## config.mk

```make
export PLATFORM = ihp-sg13g2
export DESIGN_NAME = q_mul_seq
export DESIGN_NICKNAME = d
export VERILOG_FILES = /design/src/rtl/q_mul_seq.sv
export SDC_FILE = /design/constraint.sdc
export NUM_CORES = 1
export LEC_CHECK = 0
export ABC_CLOCK_PERIOD_IN_PS = 3200
export CORE_ASPECT_RATIO = 1.25
export CORE_MARGIN = 17
export CORE_UTILIZATION = 45
export CTS_BUF_LIST = sg13g2_buf_8
export DETAILED_ROUTE_END_ITERATION = 7
export DONT_BUFFER_PORTS = 1
export GPL_ROUTABILITY_DRIVEN = 0
export PLACE_DENSITY = 0.64
export SLEW_MARGIN = 20
export SYNTH_ARGS = -nofsm -noshare
export SYNTH_HDL_FRONTEND = slang
export SYNTH_SLANG_ARGS = --single-unit
```

## constraint.sdc

```tcl
create_clock -name clk -period 3.2 [get_ports clk]
set_clock_uncertainty 0.15 [all_clocks]
set_input_delay 0.32 -clock clk [delete_from_list [all_inputs] [get_ports clk]]
set_output_delay 0.32 -clock clk [all_outputs]
set_load 0.01 [all_outputs]
```

## src/rtl/q_mul_seq.sv

```systemverilog
// q_mul_seq: sequential signed fixed-point multiplier.
// Shift-add on operand magnitudes, one multiplier bit per cycle, with the
// product rescaled by FRAC and saturated to the signed WIDTH-bit range.

`ifndef FIXED_WIDTH
`define FIXED_WIDTH 16
`endif
`ifndef FRAC_BITS
`define FRAC_BITS 8
`endif

module q_mul_seq #(
    parameter int WIDTH = `FIXED_WIDTH,
    parameter int FRAC  = `FRAC_BITS
) (
    input  logic             clk,
    input  logic             rst_n,
    input  logic             in_valid,
    output logic             in_ready,
    input  logic [WIDTH-1:0] a,
    input  logic [WIDTH-1:0] b,
    output logic             out_valid,
    input  logic             out_ready,
    output logic [WIDTH-1:0] result,
    output logic             sat
);

    localparam int CW = (WIDTH > 1) ? $clog2(WIDTH) : 1;
    localparam logic [CW-1:0] LAST_ITER = CW'(WIDTH - 1);

    // Saturation bounds as magnitudes (2*WIDTH wide) and as output codes.
    localparam logic [2*WIDTH-1:0] MAX_MAG   = {{(WIDTH + 1){1'b0}}, {(WIDTH - 1){1'b1}}};
    localparam logic [2*WIDTH-1:0] MIN_MAG   = {{WIDTH{1'b0}}, 1'b1, {(WIDTH - 1){1'b0}}};
    localparam logic [WIDTH-1:0]   FIXED_MAX = {1'b0, {(WIDTH - 1){1'b1}}};
    localparam logic [WIDTH-1:0]   FIXED_MIN = {1'b1, {(WIDTH - 1){1'b0}}};

    typedef enum logic [1:0] {
        IDLE,
        BUSY,
        DONE
    } state_t;

    state_t             state_q, state_d;
    logic [2*WIDTH-1:0] mcand_q, mcand_d;
    logic [WIDTH-1:0]   mplier_q, mplier_d;
    logic [2*WIDTH-1:0] acc_q, acc_d;
    logic [CW-1:0]      cnt_q, cnt_d;
    logic               sign_q, sign_d;
    logic [WIDTH-1:0]   result_q, result_d;
    logic               sat_q, sat_d;

    logic [WIDTH-1:0]   absA, absB;
    logic [2*WIDTH-1:0] addend, accSum, mag;
    logic [WIDTH-1:0]   finRes;
    logic               finSat;

    assign in_ready  = (state_q == IDLE);
    assign out_valid = (state_q == DONE);
    assign result    = result_q;
    assign sat       = sat_q;

    // Operand magnitudes; the most negative code maps to 2^(WIDTH-1), which fits unsigned.
    always_comb begin
        absA = a[WIDTH-1] ? -a : a;
        absB = b[WIDTH-1] ? -b : b;
    end

    // One shift-add step plus the rescale/saturate applied on the final iteration.
    always_comb begin
        addend = mplier_q[0] ? mcand_q : '0;
        accSum = acc_q + addend;
        mag    = accSum >> FRAC;
        finRes = '0;
        finSat = 1'b0;
        if (!sign_q && (mag > MAX_MAG)) begin
            finRes = FIXED_MAX;
            finSat = 1'b1;
        end else if (sign_q && (mag > MIN_MAG)) begin
            finRes = FIXED_MIN;
            finSat = 1'b1;
        end else begin
            finRes = sign_q ? -mag[WIDTH-1:0] : mag[WIDTH-1:0];
        end
    end

    // Next-state logic: accept in IDLE, iterate WIDTH times in BUSY, hold in DONE.
    always_comb begin
        state_d  = state_q;
        mcand_d  = mcand_q;
        mplier_d = mplier_q;
        acc_d    = acc_q;
        cnt_d    = cnt_q;
        sign_d   = sign_q;
        result_d = result_q;
        sat_d    = sat_q;
        case (state_q)
            IDLE: begin
                if (in_valid) begin
                    mcand_d  = {{WIDTH{1'b0}}, absA};
                    mplier_d = absB;
                    sign_d   = a[WIDTH-1] ^ b[WIDTH-1];
                    acc_d    = '0;
                    cnt_d    = '0;
                    state_d  = BUSY;
                end
            end
            BUSY: begin
                acc_d    = accSum;
                mcand_d  = mcand_q << 1;
                mplier_d = mplier_q >> 1;
                cnt_d    = cnt_q + 1'b1;
                if (cnt_q == LAST_ITER) begin
                    result_d = finRes;
                    sat_d    = finSat;
                    state_d  = DONE;
                end
            end
            DONE: begin
                if (out_ready) begin
                    state_d = IDLE;
                end
            end
            default: begin
                state_d = IDLE;
            end
        endcase
    end

    // State and datapath registers with synchronous active-low reset.
    always_ff @(posedge clk) begin
        if (!rst_n) begin
            state_q  <= IDLE;
            mcand_q  <= '0;
            mplier_q <= '0;
            acc_q    <= '0;
            cnt_q    <= '0;
            sign_q   <= 1'b0;
            result_q <= '0;
            sat_q    <= 1'b0;
        end else begin
            state_q  <= state_d;
            mcand_q  <= mcand_d;
            mplier_q <= mplier_d;
            acc_q    <= acc_d;
            cnt_q    <= cnt_d;
            sign_q   <= sign_d;
            result_q <= result_d;
            sat_q    <= sat_d;
        end
    end

endmodule

```

## ihp-sg13g2_excerpts/config.mk

```make
# Some lines of ihp-sg13g2/config.mk
# A value set with ?= is a default, which the design's own settings replace.
export DONT_USE_CELLS += \
sg13g2_lgcp_1 \
sg13g2_sighold \
sg13g2_slgcp_1 \
sg13g2_dfrbp_2
export IO_PLACER_V ?= Metal2
export IO_PLACER_H ?= Metal3
export CORE_MARGIN ?= 17.5
export PLACE_DENSITY ?= 0.65
export MIN_ROUTING_LAYER    ?= Metal2
export MAX_ROUTING_LAYER    ?= Metal5
```

## ihp-sg13g2_excerpts/tech.lef

```lef
# Some lines of ihp-sg13g2/lef/sg13g2_tech.lef
LAYER Metal2
  TYPE ROUTING ;
  DIRECTION VERTICAL ;
  PITCH 0.48 ;
  WIDTH 0.20 ;
END Metal2
LAYER Metal3
  TYPE ROUTING ;
  DIRECTION HORIZONTAL ;
  PITCH 0.42 ;
  WIDTH 0.20 ;
END Metal3
LAYER Metal4
  TYPE ROUTING ;
  DIRECTION VERTICAL ;
  PITCH 0.48 ;
  WIDTH 0.20 ;
END Metal4
LAYER Metal5
  TYPE ROUTING ;
  DIRECTION HORIZONTAL ;
  PITCH 0.42 ;
  WIDTH 0.20 ;
END Metal5
# Some lines of ihp-sg13g2/lef/sg13g2_stdcell.lef
SITE CoreSite
  CLASS CORE ;
  SIZE 0.48 BY 3.78 ;
END CoreSite
```

## ihp-sg13g2_excerpts/setRC.tcl

```tcl
# Some lines of ihp-sg13g2/setRC.tcl
# kohm/um and pF/um, for estimates until the routed wires are extracted.
set_layer_rc -layer Metal2 -resistance 2.53519E-03 -capacitance 1.69121E-04
set_layer_rc -layer Metal3 -resistance 1.54329E-03 -capacitance 1.82832E-04
set_layer_rc -layer Metal4 -resistance 6.31424E-04 -capacitance 1.66454E-04
set_layer_rc -layer Metal5 -resistance 6.84051E-04 -capacitance 8.57431E-05
set_wire_rc -signal -resistance 2.07259E-03 -capacitance 1.73072E-04
set_wire_rc -clock -resistance 2.48603E-03 -capacitance 1.44812E-04
```

## ihp-sg13g2_excerpts/cells.lib

```liberty
/* An excerpt, not the whole library; the values are those that the flow read. Cells: for some kinds
   of gate, the type with the most total area after synthesis of run 1. Some cells of the worst
   setup path after synthesis of run 1 are included. Delay tables are given for some arcs of that
   path, cut to the rows and columns near its slews and loads. Where several tables fit an arc's
   edges, the slowest sets its delay; tables that set no delay on this path are left out. Further
   tables are examples, with their first few index points only. Other cells, attributes and tables
   are omitted. */
/* ihp-sg13g2/lib/sg13g2_stdcell_typ_1p20V_25C.lib */
library (sg13g2_stdcell_typ_1p20V_25C) {
  delay_model : table_lookup;
  capacitive_load_unit (1,pf);
  leakage_power_unit : "1pW";
  time_unit : "1ns";
  voltage_unit : "1V";
  nom_temperature : 25;
  nom_voltage : 1.2;
  operating_conditions (sg13g2_stdcell_typ_1p20V_25C) {
    process : 1;
    temperature : 25;
    voltage : 1.2;
  }
  power_lut_template (POWER_7x7ds1) {
    variable_1 : input_transition_time;
    variable_2 : total_output_net_capacitance;
  }
  lu_table_template (TIMING_DELAY_7x7ds1) {
    variable_1 : input_net_transition;
    variable_2 : total_output_net_capacitance;
  }
  power_lut_template (passive_POWER_7x1ds1) {
    variable_1 : input_transition_time;
  }
  cell (sg13g2_a221oi_1) {
    area : 14.5152;
    pin (Y) {
      direction : "output";
      function : "!((A1*A2)+(B1*B2)+C1)";
      timing () {
        related_pin : "C1";
        timing_sense : negative_unate;
        timing_type : combinational;
        when : "(!A1 * !A2 * B1 * !B2)";
        cell_rise (TIMING_DELAY_7x7ds1) {
          index_1 ("0.0186, 0.0966, 0.174");
          index_2 ("0.001, 0.0234, 0.039");
          values ( \
            "0.0608354, 0.227885, 0.341697", \
            "0.0892334, 0.26018, 0.37449", \
            "0.109292, 0.292247, 0.406441" \
          );
        }
      }
    }
    pin (A1) {
      direction : "input";
      capacitance : 0.00296655;
    }
    pin (A2) {
      direction : "input";
      capacitance : 0.00300247;
    }
    pin (B1) {
      direction : "input";
      capacitance : 0.00292453;
    }
    pin (B2) {
      direction : "input";
      capacitance : 0.00302059;
    }
    pin (C1) {
      direction : "input";
      capacitance : 0.0028559;
    }
  }
  cell (sg13g2_and3_1) {
    area : 12.7008;
    pin (X) {
      direction : "output";
      function : "(A*B*C)";
      timing () {
        related_pin : "B";
        timing_sense : positive_unate;
        timing_type : combinational;
        cell_fall (TIMING_DELAY_7x7ds1) {
          index_1 ("0.0186, 0.0966, 0.174");
          index_2 ("0.001, 0.0234, 0.039");
          values ( \
            "0.0656577, 0.1233, 0.158554", \
            "0.102498, 0.161188, 0.196473", \
            "0.126763, 0.187159, 0.222501" \
          );
        }
      }
    }
    pin (A) {
      direction : "input";
      capacitance : 0.00253572;
    }
    pin (B) {
      direction : "input";
      capacitance : 0.00251441;
    }
    pin (C) {
      direction : "input";
      capacitance : 0.00252248;
    }
  }
  cell (sg13g2_buf_2) {
    area : 9.072;
    pin (X) {
      direction : "output";
      function : "A";
      timing () {
        related_pin : "A";
        timing_sense : positive_unate;
        timing_type : combinational;
        cell_fall (TIMING_DELAY_7x7ds1) {
          index_1 ("0.0186, 0.0966");
          index_2 ("0.001, 0.0468");
          values ( \
            "0.0610477, 0.122568", \
            "0.0973287, 0.160149" \
          );
        }
      }
    }
    pin (A) {
      direction : "input";
      capacitance : 0.00261926;
    }
  }
  cell (sg13g2_dfrbpq_1) {
    area : 48.9888;
    cell_leakage_power : 510.516;
    pin (Q) {
      direction : "output";
      function : "IQ";
    }
    pin (CLK) {
      direction : "input";
      capacitance : 0.00276968;
      internal_power () {
        rise_power (passive_POWER_7x1ds1) {
          index_1 ("0.0186, 0.0966, 0.174");
          values ( \
            "0.0110468, 0.0106605, 0.0106869" \
          );
        }
      }
    }
    pin (D) {
      direction : "input";
      capacitance : 0.00141962;
    }
    pin (RESET_B) {
      direction : "input";
      capacitance : 0.00508666;
    }
    ff (IQ,IQN) {
      clear : "RESET_B'";
      clocked_on : "CLK";
      next_state : "D";
    }
  }
  cell (sg13g2_nand2_1) {
    area : 7.2576;
    cell_leakage_power : 81.2456;
    pin (Y) {
      direction : "output";
      function : "!(A*B)";
    }
    pin (A) {
      direction : "input";
      capacitance : 0.00288593;
    }
    pin (B) {
      direction : "input";
      capacitance : 0.00297812;
    }
  }
  cell (sg13g2_nor2_1) {
    area : 7.2576;
    cell_leakage_power : 82.9235;
    pin (Y) {
      direction : "output";
      function : "!(A+B)";
    }
    pin (A) {
      direction : "input";
      capacitance : 0.00304068;
    }
    pin (B) {
      direction : "input";
      capacitance : 0.00291906;
    }
  }
  cell (sg13g2_nor3_1) {
    area : 9.072;
    pin (Y) {
      direction : "output";
      function : "!(A+B+C)";
      timing () {
        related_pin : "B";
        timing_sense : negative_unate;
        timing_type : combinational;
        cell_rise (TIMING_DELAY_7x7ds1) {
          index_1 ("0.0186, 0.0966");
          index_2 ("0.001, 0.0234");
          values ( \
            "0.0713288, 0.270165", \
            "0.0964829, 0.298894" \
          );
        }
      }
    }
    pin (A) {
      direction : "input";
      capacitance : 0.00301098;
    }
    pin (B) {
      direction : "input";
      capacitance : 0.00302226;
    }
    pin (C) {
      direction : "input";
      capacitance : 0.00289876;
    }
  }
  cell (sg13g2_o21ai_1) {
    area : 9.072;
    cell_leakage_power : 126.64;
    pin (Y) {
      direction : "output";
      function : "!((A1+A2)*B1)";
      internal_power () {
        related_pin : "B1";
        rise_power (POWER_7x7ds1) {
          index_1 ("0.0186, 0.0966, 0.174");
          index_2 ("0.001, 0.0234, 0.039");
          values ( \
            "0.00172614, 0.00224959, 0.00224182", \
            "0.00156982, 0.00200902, 0.00204874", \
            "0.00172095, 0.00186158, 0.00200056" \
          );
        }
      }
    }
    pin (A1) {
      direction : "input";
      capacitance : 0.00337155;
    }
    pin (A2) {
      direction : "input";
      capacitance : 0.0033406;
    }
    pin (B1) {
      direction : "input";
      capacitance : 0.00320963;
    }
  }
  cell (sg13g2_or4_2) {
    area : 16.3296;
    pin (X) {
      direction : "output";
      function : "(A+B+C+D)";
      timing () {
        related_pin : "B";
        timing_sense : positive_unate;
        timing_type : combinational;
        cell_fall (TIMING_DELAY_7x7ds1) {
          index_1 ("0.0186, 0.0966, 0.174");
          index_2 ("0.001, 0.0468");
          values ( \
            "0.226724, 0.332151", \
            "0.253257, 0.358617", \
            "0.274172, 0.379827" \
          );
        }
      }
    }
    pin (A) {
      direction : "input";
      capacitance : 0.00256792;
    }
    pin (B) {
      direction : "input";
      capacitance : 0.00249513;
    }
    pin (C) {
      direction : "input";
      capacitance : 0.0024635;
    }
    pin (D) {
      direction : "input";
      capacitance : 0.00237806;
    }
  }
}
```

## The excerpt's cells in the synthesized netlist of run 1

Instances and area:

| cell | count | area of all instances (µm²) |
|---|---|---|
| dfrbpq_1 | 104 | 5094.8 |
| o21ai_1 | 137 | 1242.9 |
| nor2_1 | 147 | 1066.9 |
| nand2_1 | 122 | 885.4 |
| a221oi_1 | 51 | 740.3 |
| nor3_1 | 36 | 326.6 |
| buf_2 | 30 | 272.2 |
| and3_1 | 14 | 177.8 |
| or4_2 | 1 | 16.3 |
| types not in the excerpt (29) | 683 | 7226.3 |
| total | 1325 | 17049.4 |

## Slew, load and delay along the worst setup path after synthesis of run 1

OpenSTA, ideal clock, no wires.

| start of the path | value |
|---|---|
| path kind | register -> register |
| clock arrival at the launching flip-flop | 0.0000 ns |

Arc by arc:

| cell | timing arc | edges | input transition (ns) | fanout | load (pF) | arc delay (ns) | arrival at the output (ns) |
|---|---|---|---|---|---|---|---|
| dfrbpq_1 | CLK -> Q | rise -> rise | 0.0000 | 1 | 0.0087 | 0.1698 | 0.1698 |
| buf_8 | A -> X | rise -> rise | 0.0467 | 6 | 0.0179 | 0.0762 | 0.2459 |
| a221oi_1 | B2 -> Y | rise -> fall | 0.0238 | 1 | 0.0030 | 0.0605 | 0.3064 |
| nor3_1 | B -> Y | fall -> rise | 0.0732 | 2 | 0.0061 | 0.1348 | 0.4413 |
| a221oi_1 | A2 -> Y | rise -> fall | 0.1190 | 1 | 0.0026 | 0.1028 | 0.5440 |
| buf_2 | A -> X | fall -> fall | 0.0733 | 6 | 0.0160 | 0.1070 | 0.6510 |
| or4_2 | B -> X | fall -> fall | 0.0390 | 1 | 0.0084 | 0.2507 | 0.9017 |
| buf_8 | A -> X | fall -> fall | 0.0612 | 6 | 0.0230 | 0.0912 | 0.9929 |
| a21o_1 | A2 -> X | fall -> fall | 0.0256 | 3 | 0.0084 | 0.1247 | 1.1176 |
| and3_1 | B -> X | fall -> fall | 0.0442 | 1 | 0.0028 | 0.0824 | 1.2000 |
| a221oi_1 | C1 -> Y | fall -> rise | 0.0227 | 1 | 0.0027 | 0.0748 | 1.2747 |
| buf_2 | A -> X | rise -> rise | 0.1043 | 7 | 0.0200 | 0.1255 | 1.4002 |
| nand4_1 | A -> Y | rise -> fall | 0.0545 | 3 | 0.0122 | 0.1602 | 1.5604 |
| nor3_2 | A -> Y | fall -> rise | 0.1776 | 3 | 0.0113 | 0.1583 | 1.7187 |
| a221oi_1 | B2 -> Y | rise -> fall | 0.1188 | 1 | 0.0025 | 0.0929 | 1.8116 |
| or3_1 | B -> X | fall -> fall | 0.0974 | 1 | 0.0036 | 0.1650 | 1.9766 |
| buf_4 | A -> X | fall -> fall | 0.0362 | 6 | 0.0332 | 0.0933 | 2.0699 |
| buf_16 | A -> X | fall -> fall | 0.0402 | 10 | 0.0327 | 0.0791 | 2.1489 |
| o21ai_1 | A1 -> Y | fall -> rise | 0.0228 | 1 | 0.0014 | 0.0712 | 2.2202 |

| end of the path | value |
|---|---|
| data arrival time | 2.2202 ns |
| data required time | 2.9230 ns |
| slack | 0.7028 ns |

==> results of run 1 <==
-- Yosys cell counts, drive strengths merged, types with 10 or more instances --
| cell type | instances | share of area |
|---|---|---|
| a21o | 25 | 0.019 |
| or3 | 18 | 0.013 |
| xor2 | 43 | 0.037 |
| nand4 | 14 | 0.0089 |
| nor2 | 152 | 0.066 |
| inv | 59 | 0.019 |
| xnor2 | 39 | 0.033 |
| nor2b | 25 | 0.013 |
| a221oi | 51 | 0.043 |
| a21oi | 98 | 0.053 |
| and2 | 36 | 0.019 |
| a22oi | 61 | 0.039 |
| nand2b | 27 | 0.014 |
| nand3 | 44 | 0.023 |
| nor3 | 39 | 0.022 |
| dfrbpq | 104 | 0.30 |
| or2 | 28 | 0.015 |
| nor4 | 14 | 0.010 |
| nand2 | 125 | 0.054 |
| o21ai | 137 | 0.073 |
| buf | 142 | 0.089 |
| and4 | 10 | 0.0085 |
| and3 | 14 | 0.010 |
-- layout make-up --
type	instances	area [um^2]
Clock buffer	17	401
Fill cell	2371	19500
Timing Repair Buffer	147	1180
Inverter	59	327
Tie cell	104	755
Clock inverter	8	43.5
Multi-Input combinational cell	1019	10100
Sequential cell	104	5090
-- timing repair --
action | CTS | global route
setup buffers | 0 | 7
hold buffers | 1 | 1
hold endpoints to repair | 1 | 3
endpoints found under the setup margin | 0 | 16
resized for setup | 0 | 4
-- logic make-up after synthesis --
| kind of cell | Yosys count | synth area share |
|---|---|---|
| other cells | 1 | 0.000426 |
| buf+inv | 201 | 0.109 |
| flops | 104 | 0.299 |
| mux | 8 | 0.00851 |
| simple gates | 557 | 0.287 |
| compound gates | 372 | 0.227 |
| xor+xnor | 82 | 0.0698 |
-- state kept, by name, summed over array words and instances (netlist names) --
name / flops
mcand_q: 32
cnt_q: 4
result: 16
mplier_q: 16
acc_q: 32
sat: 1
state_q: 2
sign_q: 1
-- where the power goes --
group / internal [mW] / switching [mW]
combinational: 0.131 / 0.219
clock: 0.396 / 0.349
sequential: 1.81 / 0.0294
-- worst max-delay path: cells and delay by family, from the launching register on --
| family | cells | cell delay (ns) |
|---|---|---|
| DFF | 1 | 0.27 |
| AOI/OAI and AO/OA | 4 | 0.48 |
| and+or+nand+nor | 7 | 1.32 |
| buffers and inverters | 5 | 0.62 |
-- layer usage --
metal | wire length [um] | track usage
Metal5 | 34 | 0
Metal4 | 1650 | 0.00311
Metal3 | 14500 | 0.133
Metal2 | 18500 | 0.232
-- worst max path at each step --
stage,to,startpoint
after floorplan,result[5],mcand_q[1]
after global placement,result[7],mplier_q[0]
after detailed placement,result[11],mplier_q[0]
after CTS,result[7],mplier_q[0]
after global routing,result[3],mplier_q[0]
final,result[3],mplier_q[0]
==> metrics.txt, run 1 <==
outcome=finished with violations; failing checks=max-fanout violations; CTS H-tree lvls=4; Die X=208 um; DR WL/cell=approximately 24 um; Max VDD drop=roughly 4.2 mV; grt ovf=0; commonest non-fill, non-tap cell in the layout=nor2_1; total power=about 3 mW; CP Cell Sequence=buf_1 -> buf_4 -> buf_8 -> buf_4 -> nand4_1 -> nand3_1 -> nand3_1 -> or2_1 -> or3_1 -> a21oi_1 -> a221oi_1 -> nor4_1 -> a221oi_1 -> or3_1 -> buf_1 -> o21ai_1; initial antenna violation count=0; Area after DPL=17400 um^2; hold_ws=0.0187 ns; critical path data required time=3.16 ns; reg-to-reg slack, setup=about 0.22 ns; Ys Warns=1; R2R depth=16; area growth from synthesis to layout=5.06%; max-cap viol count=0; Cells after Synth=roughly 1300; post-route design area=17900 um^2; Nets=between 1000 and 1500; final worst slack=about 0.22 ns; # port buffers=0; hold path endpoint=sat; placed cells=about 1400; CTS tree=built; post-route ant nets=0; final hold violations=0; CP endpoint kind=register; CTS Buf Count=17; final core utilization=0.479; Setup TNS Final=0 ns; gr usage total=0.0895; CP Class=reg2reg; dpl ws=roughly 0.033 ns; share of layout cells above drive strength 1=0.0357; Netlist cell types=38; largest net degree at the start of global routing=17; vias in the first global route=a little under 9000; first-pass iteration count of the detailed router=4; worst skew pair latency=~0.25 ns; Final setup viols=0; via count=~9200; Most used DFF post-synth=dfrbpq_1; Worst EP arrival=2.95 ns; worst slew pin tran=0.488 ns; CP max stage delay=about 0.27 ns; max-fanout violation count=1; RSZ-0062 raised after global routing=false; Cell Pwr Density=around 160 nW/um^2; max frequency=approximately 340 MHz; CTS Sinks=around 100; # DRC=0; HP Class=in2reg; post-DP HPWL=28.1 mm; Die H=roughly 250 um; worst r2r src=mplier_q[0]; Final Max Tran Viols=0; Synth Register Bits=104; root buffer cell=buf_8; Ant. Diodes=0; first-pass GRT wire length=~55 mm; TAP cells=0; Synth Cell Area=between 15000 and 20000 um^2; DIE AREA=between 50000 and 60000 um^2; FF-to-FF End=result[3]; initial core utilization=0.455; CP startpoint kind=register; syn avg cell area=between 10 and 15 um^2; clock transition at the registers of the reported paths=0.04 ns; Leak Pwr=roughly 1300 nW; num rows=57; final non-filler cell total=roughly 1500; Crit-path slowest cell=dfrbpq_1; Clock Tree Buf Depth=2; worst-path fanout max=8; Total Wirelength=~35 mm; Seq/Total Area, Yosys=0.299; Final Critical Period=roughly 3 ns; total core area=roughly 37000 um^2; Final Cycle Share=0.932; vias per inst=approximately 6.3; Initial DRC Count=about 570; I/O pin total=between 50 and 60; most frequent cells in the layout=nor2_1, o21ai_1, buf_1; hold path cells=2; Rel. slew slack=0.805; Hold Path Origin=rst_n
(Power assumes the default switching activity.)
==> run 2: changes to the inputs <==
Settings changed: ABC_AREA set to 1, PLACE_DENSITY 0.64 to 0.65.
==> metrics.txt, run 2 <==
hold path cells=2 (unchanged); failing checks=max-fanout violations, negative setup slack; root buffer cell=buf_8; Final Cycle Share=1.01 (+0.0770); Total Wirelength=22.3 mm (-36%); post-DP HPWL=17.7 mm (-37%); outcome=finished with violations; Leak Pwr=887 nW (-30%); Rel. slew slack=0.793 (-0.0128); first-pass GRT wire length=36.4 mm (-34%); Final setup viols=12 (+12); worst-path fanout max=8 (unchanged); commonest non-fill, non-tap cell in the layout=nand2_1; Ys Warns=1 (unchanged); # DRC=0 (unchanged); WP buf/inv=1 (-4); count leader, synth=nand2_1; Seq/Total Area, Yosys=0.393 (+0.0938); Die X=186 um (-11%); Final Critical Period=3.23 ns (+0.247 ns); clock transition at the registers of the reported paths=0.03 ns (about the same); # port buffers=0 (unchanged); CP startpoint kind=register; num rows=49 (-14%); top flop regs=acc_q x32, mcand_q x32; HP Class=in2reg; TAP cells=0 (unchanged); DIE AREA=41600 um^2 (-21%); cts hold-fix bufs=0 (-1); final worst slack=-0.0294 ns (-0.247 ns); Worst EP arrival=3.19 ns (+0.24 ns); critical path data required time=3.16 ns (about the same); Ant. Diodes=0 (unchanged); RSZ-0062 raised after global routing=true; Crit-path slowest cell=dfrbpq_2; Synth Cell Area=13000 um^2 (-24%); Hold Path Origin=rst_n; max-cap viol count=0 (unchanged); CTS tree=built; worst skew pair latency=0.24 ns (about the same); delay-heaviest family, CP=simple AND/OR/NAND/NOR gates; Most used DFF post-synth=dfrbpq_1; CP max stage delay=0.23 ns (-0.04 ns); Synth Register Bits=104 (unchanged); initial antenna violation count=0 (unchanged); CTS Buf Count=17 (unchanged); critical path's most frequent cell=nand3_1; gr usage total=0.0724 (-0.0170); Clock Tree Buf Depth=2 (unchanged); worst setup path startpoint=mplier_q[0]; Synth top area share=0.393 (+0.0938); DR WL/cell=19.0 um (-20%); Netlist cell types=34 (-11%); share of layout cells above drive strength 1=0.0988 (+0.0631); final hold violations=0 (unchanged); max frequency=310 MHz (-7.6%); Initial DRC Count=257 (-55%); Die H=224 um (-11%); initial core utilization=0.463 (+0.00790); dpl ws=-0.0871 ns (-0.120 ns); Area after DPL=13800 um^2 (-20%); max-fanout violation count=1 (unchanged); vias per inst=5.50 (-13%); R2R depth=29 (+13); CP endpoint kind=register; most frequent cells in the layout=nand2_1, a21oi_1, inv_1; I/O pin total=55 (unchanged); most area-consuming cells after synthesis=dfrbpq_1, a21oi_1, nand2_1; total core area=28000 um^2 (-25%); first-pass iteration count of the detailed router=4 (unchanged); Nets=1204 (-19%); area leader, netlist=dfrbpq_1; vias in the first global route=6387 (-29%); area growth from synthesis to layout=11.7%; CP Class=reg2reg; CTS Sinks=104 (unchanged); worst slew pin tran=0.520 ns (+0.0320 ns); largest net degree at the start of global routing=17 (unchanged); CTS H-tree lvls=4 (unchanged); syn avg cell area=13.1 um^2 (+2.1%); Final Max Tran Viols=0 (unchanged); Cells after Synth=988 (-25%); grt ovf=0 (unchanged); top post-synthesis cells by count=nand2_1, a21oi_1, dfrbpq_1; post-route design area=14500 um^2 (-19%); total power=2.82 mW (-4.0%); Max VDD drop=5.38 mV (+29%); via count=6453 (-30%); Cell Pwr Density=194 nW/um^2 (+19%); post-route ant nets=0 (unchanged); worst r2r src=mplier_q[0]; Worst path depth=29 (+13); reg-to-reg slack, setup=-0.03 ns (-0.25 ns)
-- run 2: changes by cell type in the layout (fill, tap and decap cells not counted), sizes merged, moves of 36 or more --
cell,change
inv,+40
nand3,+36
a21oi,+41
buf,-36
nor2,-66
a221oi,-47
nand2,+76
a22oi,-38
o21ai,-77
-- run 2: metrics by stage --
stage	hold WS, ns	TNS (ns)	util	instances
global route	0.0131	-4.00	0.518	1174
finish	0.0250	-0.200	0.518	1174
global placement	0.143	-0.0436	0.493	1126
floorplan	0.115	0	-	1091
CTS	0.0130	0	0.510	1154
detailed placement	0.145	-0.840	0.493	1126
-- run 2: worst paths after layout --
path | to
max | result[13]
min reg2reg | acc_q[24]
max reg2reg | result[13]
min | sat
-- run 2: power by group --
group	internal, mW	total, mW	switching, mW
registers	1.81	1.83	0.0176
logic	0.0964	0.267	0.171
clock network	0.395	0.722	0.326
total	2.30	2.82	0.514
-- run 2: cells by family after synthesis --
group                     after synthesis  synth area share
buffers and inverters                 150            0.0845
and+or+nand+nor                       468             0.312
AOI/OAI and AO/OA                     227             0.168
DFF                                   104             0.393
xor gates and xnor gates               38            0.0425
other                                   1          0.000559
-- run 2: per-layer routing --
| layer | global-route usage | vias up | routed length, um |
|---|---|---|---|
| Metal5 | 0 | - | 0 |
| Metal4 | 0 | 0 | 520 |
| Metal3 | 0.114 | 84 | 9290 |
| Metal2 | 0.182 | 2778 | 12500 |
| Metal1 | - | 3591 | - |
-- run 2: cell type report --
cell class	instances	area, um^2
tie	104	755
fill	1713	13500
timing repair buffer	109	838
sequential	104	5100
multi-input combinational	733	6810
clock buffer	17	401
inverter	99	544
clock inverter	8	43.5
-- run 2: what timing repair did --
action	CTS	global route
gates resized for setup	5	14
setup endpoints to repair	15	17
pin swaps	2	15
cloned	0	0
setup buffers	3	20
-- run 2: worst register-to-register path, delay by kind of cell, from the launching register on --
family,cells,stage delay [ns]
flops,1,0.23
simple gates,24,2.08
compound gates,3,0.40
xor+xnor,1,0.12
buf+inv,1,0.12
==> run 3: changes to the inputs <==
Settings changed: CTS_BUF_LIST sg13g2_buf_8 to not set.
==> metrics.txt, run 3 (synthesis gave the netlist of run 2 again) <==
outcome=finished with violations; failing checks=max-fanout violations, negative setup slack; Final Critical Period=3.22 ns (-0.00494 ns); Rel. slew slack=0.806 (+0.0130); CP Class=reg2reg; grt ovf=0 (unchanged); I/O pin total=55 (unchanged); placed cells=1126 (unchanged); Final setup viols=8 (-4); max-cap viol count=0 (unchanged); final worst slack=-0.0244 ns (+0.00494 ns); total core area=28000 um^2 (unchanged); Metal4 wire length=634 um (+22%); CP startpoint kind=register; TAP cells=0 (unchanged); WP buf/inv=1 (unchanged); worst slew pin tran=0.487 ns (-0.0326 ns); CTS Sinks=104 (unchanged); # port buffers=0 (unchanged); CP max stage delay=0.23 ns (about the same); Final Max Tran Viols=0 (unchanged); final non-filler cell total=1178 (+0.34%); RSZ-0062 raised after global routing=true; Internal Power=2.66 mW (+16%); via count=6464 (+0.17%); vias in the first global route=6383 (-0.063%); final core utilization=0.532 (+0.0142); Area after DPL=13800 um^2 (unchanged); delay-heaviest family, CP=simple AND/OR/NAND/NOR gates; Die X=186 um (unchanged); Worst EP arrival=3.25 ns (+0.06 ns); Clock Tree Buf Depth=2 (unchanged); Max VDD drop=6.33 mV (+18%); first-pass GRT wire length=36.8 mm (+1.0%); Initial DRC Count=289 (+12%); Ant. Diodes=0 (unchanged); post-route design area=14900 um^2 (+2.7%); area growth from synthesis to layout=14.8%; FILL cells=1680 (-1.9%); Die H=224 um (unchanged); Total Wirelength=22.6 mm (+1.3%); num rows=49 (unchanged); worst-path fanout max=8 (unchanged); DR WL/cell=19.2 um (+0.95%); gr usage total=0.0737 (+0.00126); Logic pwr share=0.083 (-0.012); most frequent cells in the layout=nand2_1, a21oi_1, inv_1; Final Cycle Share=1.01 (-0.00154); critical path's most frequent cell=nand3_1; CTS Buf Count=17 (unchanged); share of layout cells above drive strength 1=0.0985 (-0.000336); Metal3 routed WL=9.34 mm (+0.58%); top flop regs=acc_q x32, mcand_q x32; vias per inst=5.49 (-0.17%); Flop pwr share=0.564 (-0.085); CP endpoint kind=register; clock transition at the registers of the reported paths=0.03 ns (about the same); Leak Pwr=875 nW (-1.4%); HP Class=in2reg; initial core utilization=0.463 (unchanged); post-route ant nets=0 (unchanged); root buffer cell=buf_8; Nets=1208 (+0.33%); worst skew pair latency=0.31 ns (+0.07 ns); Crit-path slowest cell=dfrbpq_2; # DRC=0 (unchanged); DIE AREA=41600 um^2 (unchanged); first-pass iteration count of the detailed router=4 (unchanged); Net Switching=0.576 mW (+12%); max frequency=310 MHz (+0.15%); sw frac=0.178 (-0.00489); clock power share=0.353 (+0.097); hold_ws=0.00669 ns (-0.0183 ns); final hold violations=0 (unchanged); commonest non-fill, non-tap cell in the layout=nand2_1; critical path data required time=3.22 ns (+0.06 ns); CTS H-tree lvls=4 (unchanged); Metal2 wire length=12.6 mm (+0.96%); max-fanout violation count=1 (unchanged); largest net degree at the start of global routing=17 (unchanged); Cell Pwr Density=218 nW/um^2 (+12%); initial antenna violation count=0 (unchanged); CTS tree=built; post-DP HPWL=17.7 mm (unchanged)
-- run 3: cell types whose count changed in the layout (fill, tap and decap cells not counted), sizes merged --
cell,before,now
dlygate4sd3,0,2
buf,126,128
-- run 3: final timing paths --
path | from | cells after the start | slack (ns) | end
min reg2reg | acc_q[24] | 2 | 0.15 | acc_q[24]
max | mplier_q[0] | 29 | -0.02 | result[9]
min | a[0] | 2 | 0.007 | mcand_q[0]
max reg2reg | mplier_q[0] | 29 | -0.02 | result[9]
-- run 3: stage by stage --
| step | setup slack [ns] | total power, mW | TNS [ns] |
|---|---|---|---|
| 3_3_place_gp | -0.0141 | 2.09 | -0.0436 |
| 2_1_floorplan | 0.146 | 2.04 | 0 |
| 4_1_cts | 0.00547 | 3.26 | 0 |
| 6_report | -0.0244 | 3.24 | -0.109 |
| 5_1_grt | -0.257 | 3.36 | -3.72 |
| 3_5_place_dp | -0.0871 | 2.09 | -0.840 |
-- run 3: worst register-to-register path: cells and delay by family (launching register included) --
kind	cells	stage delay, ns
AO/OA/AOI/OAI	3	0.39
flip-flops	1	0.23
XOR/XNOR	1	0.12
AND/OR/NAND/NOR	24	2.10
buffers and inverters	1	0.12
-- run 3: layer usage --
metal,GRT usage,vias up,part of all wire
Metal4,0,0,0.028
Metal1,-,3600,-
Metal5,0,-,0
Metal3,0.117,95,0.41
Metal2,0.184,2769,0.56
-- run 3: layout make-up --
cell class,count,area (um^2),share of cell area
multi-input combinational,733,6820,0.458
sequential,104,5100,0.342
timing repair buffer,113,885,0.0595
tie,104,755,0.0507
clock buffer,17,749,0.0503
inverter,99,544,0.0366
clock inverter,8,43.5,0.00292
-- run 3: what timing repair did --
item | 4_1_cts | 5_1_grt
setup buffers | 3 | 22
hold endpoints to repair | 5 | 0
hold buffers | 2 | 0
pin swaps | 2 | 14
setup endpoints to repair | 14 | 17
gates resized for setup | 3 | 16
-- run 3: power by group through the flow --
stage | clock, mW | combinational, mW | sequential, mW
5_1_grt | 1.22 | 0.308 | 1.83
4_1_cts | 1.17 | 0.256 | 1.83
2_1_floorplan | 0 | 0.199 | 1.84
6_report | 1.14 | 0.270 | 1.83
3_5_place_dp | 0 | 0.252 | 1.84
3_3_place_gp | 0 | 0.250 | 1.84
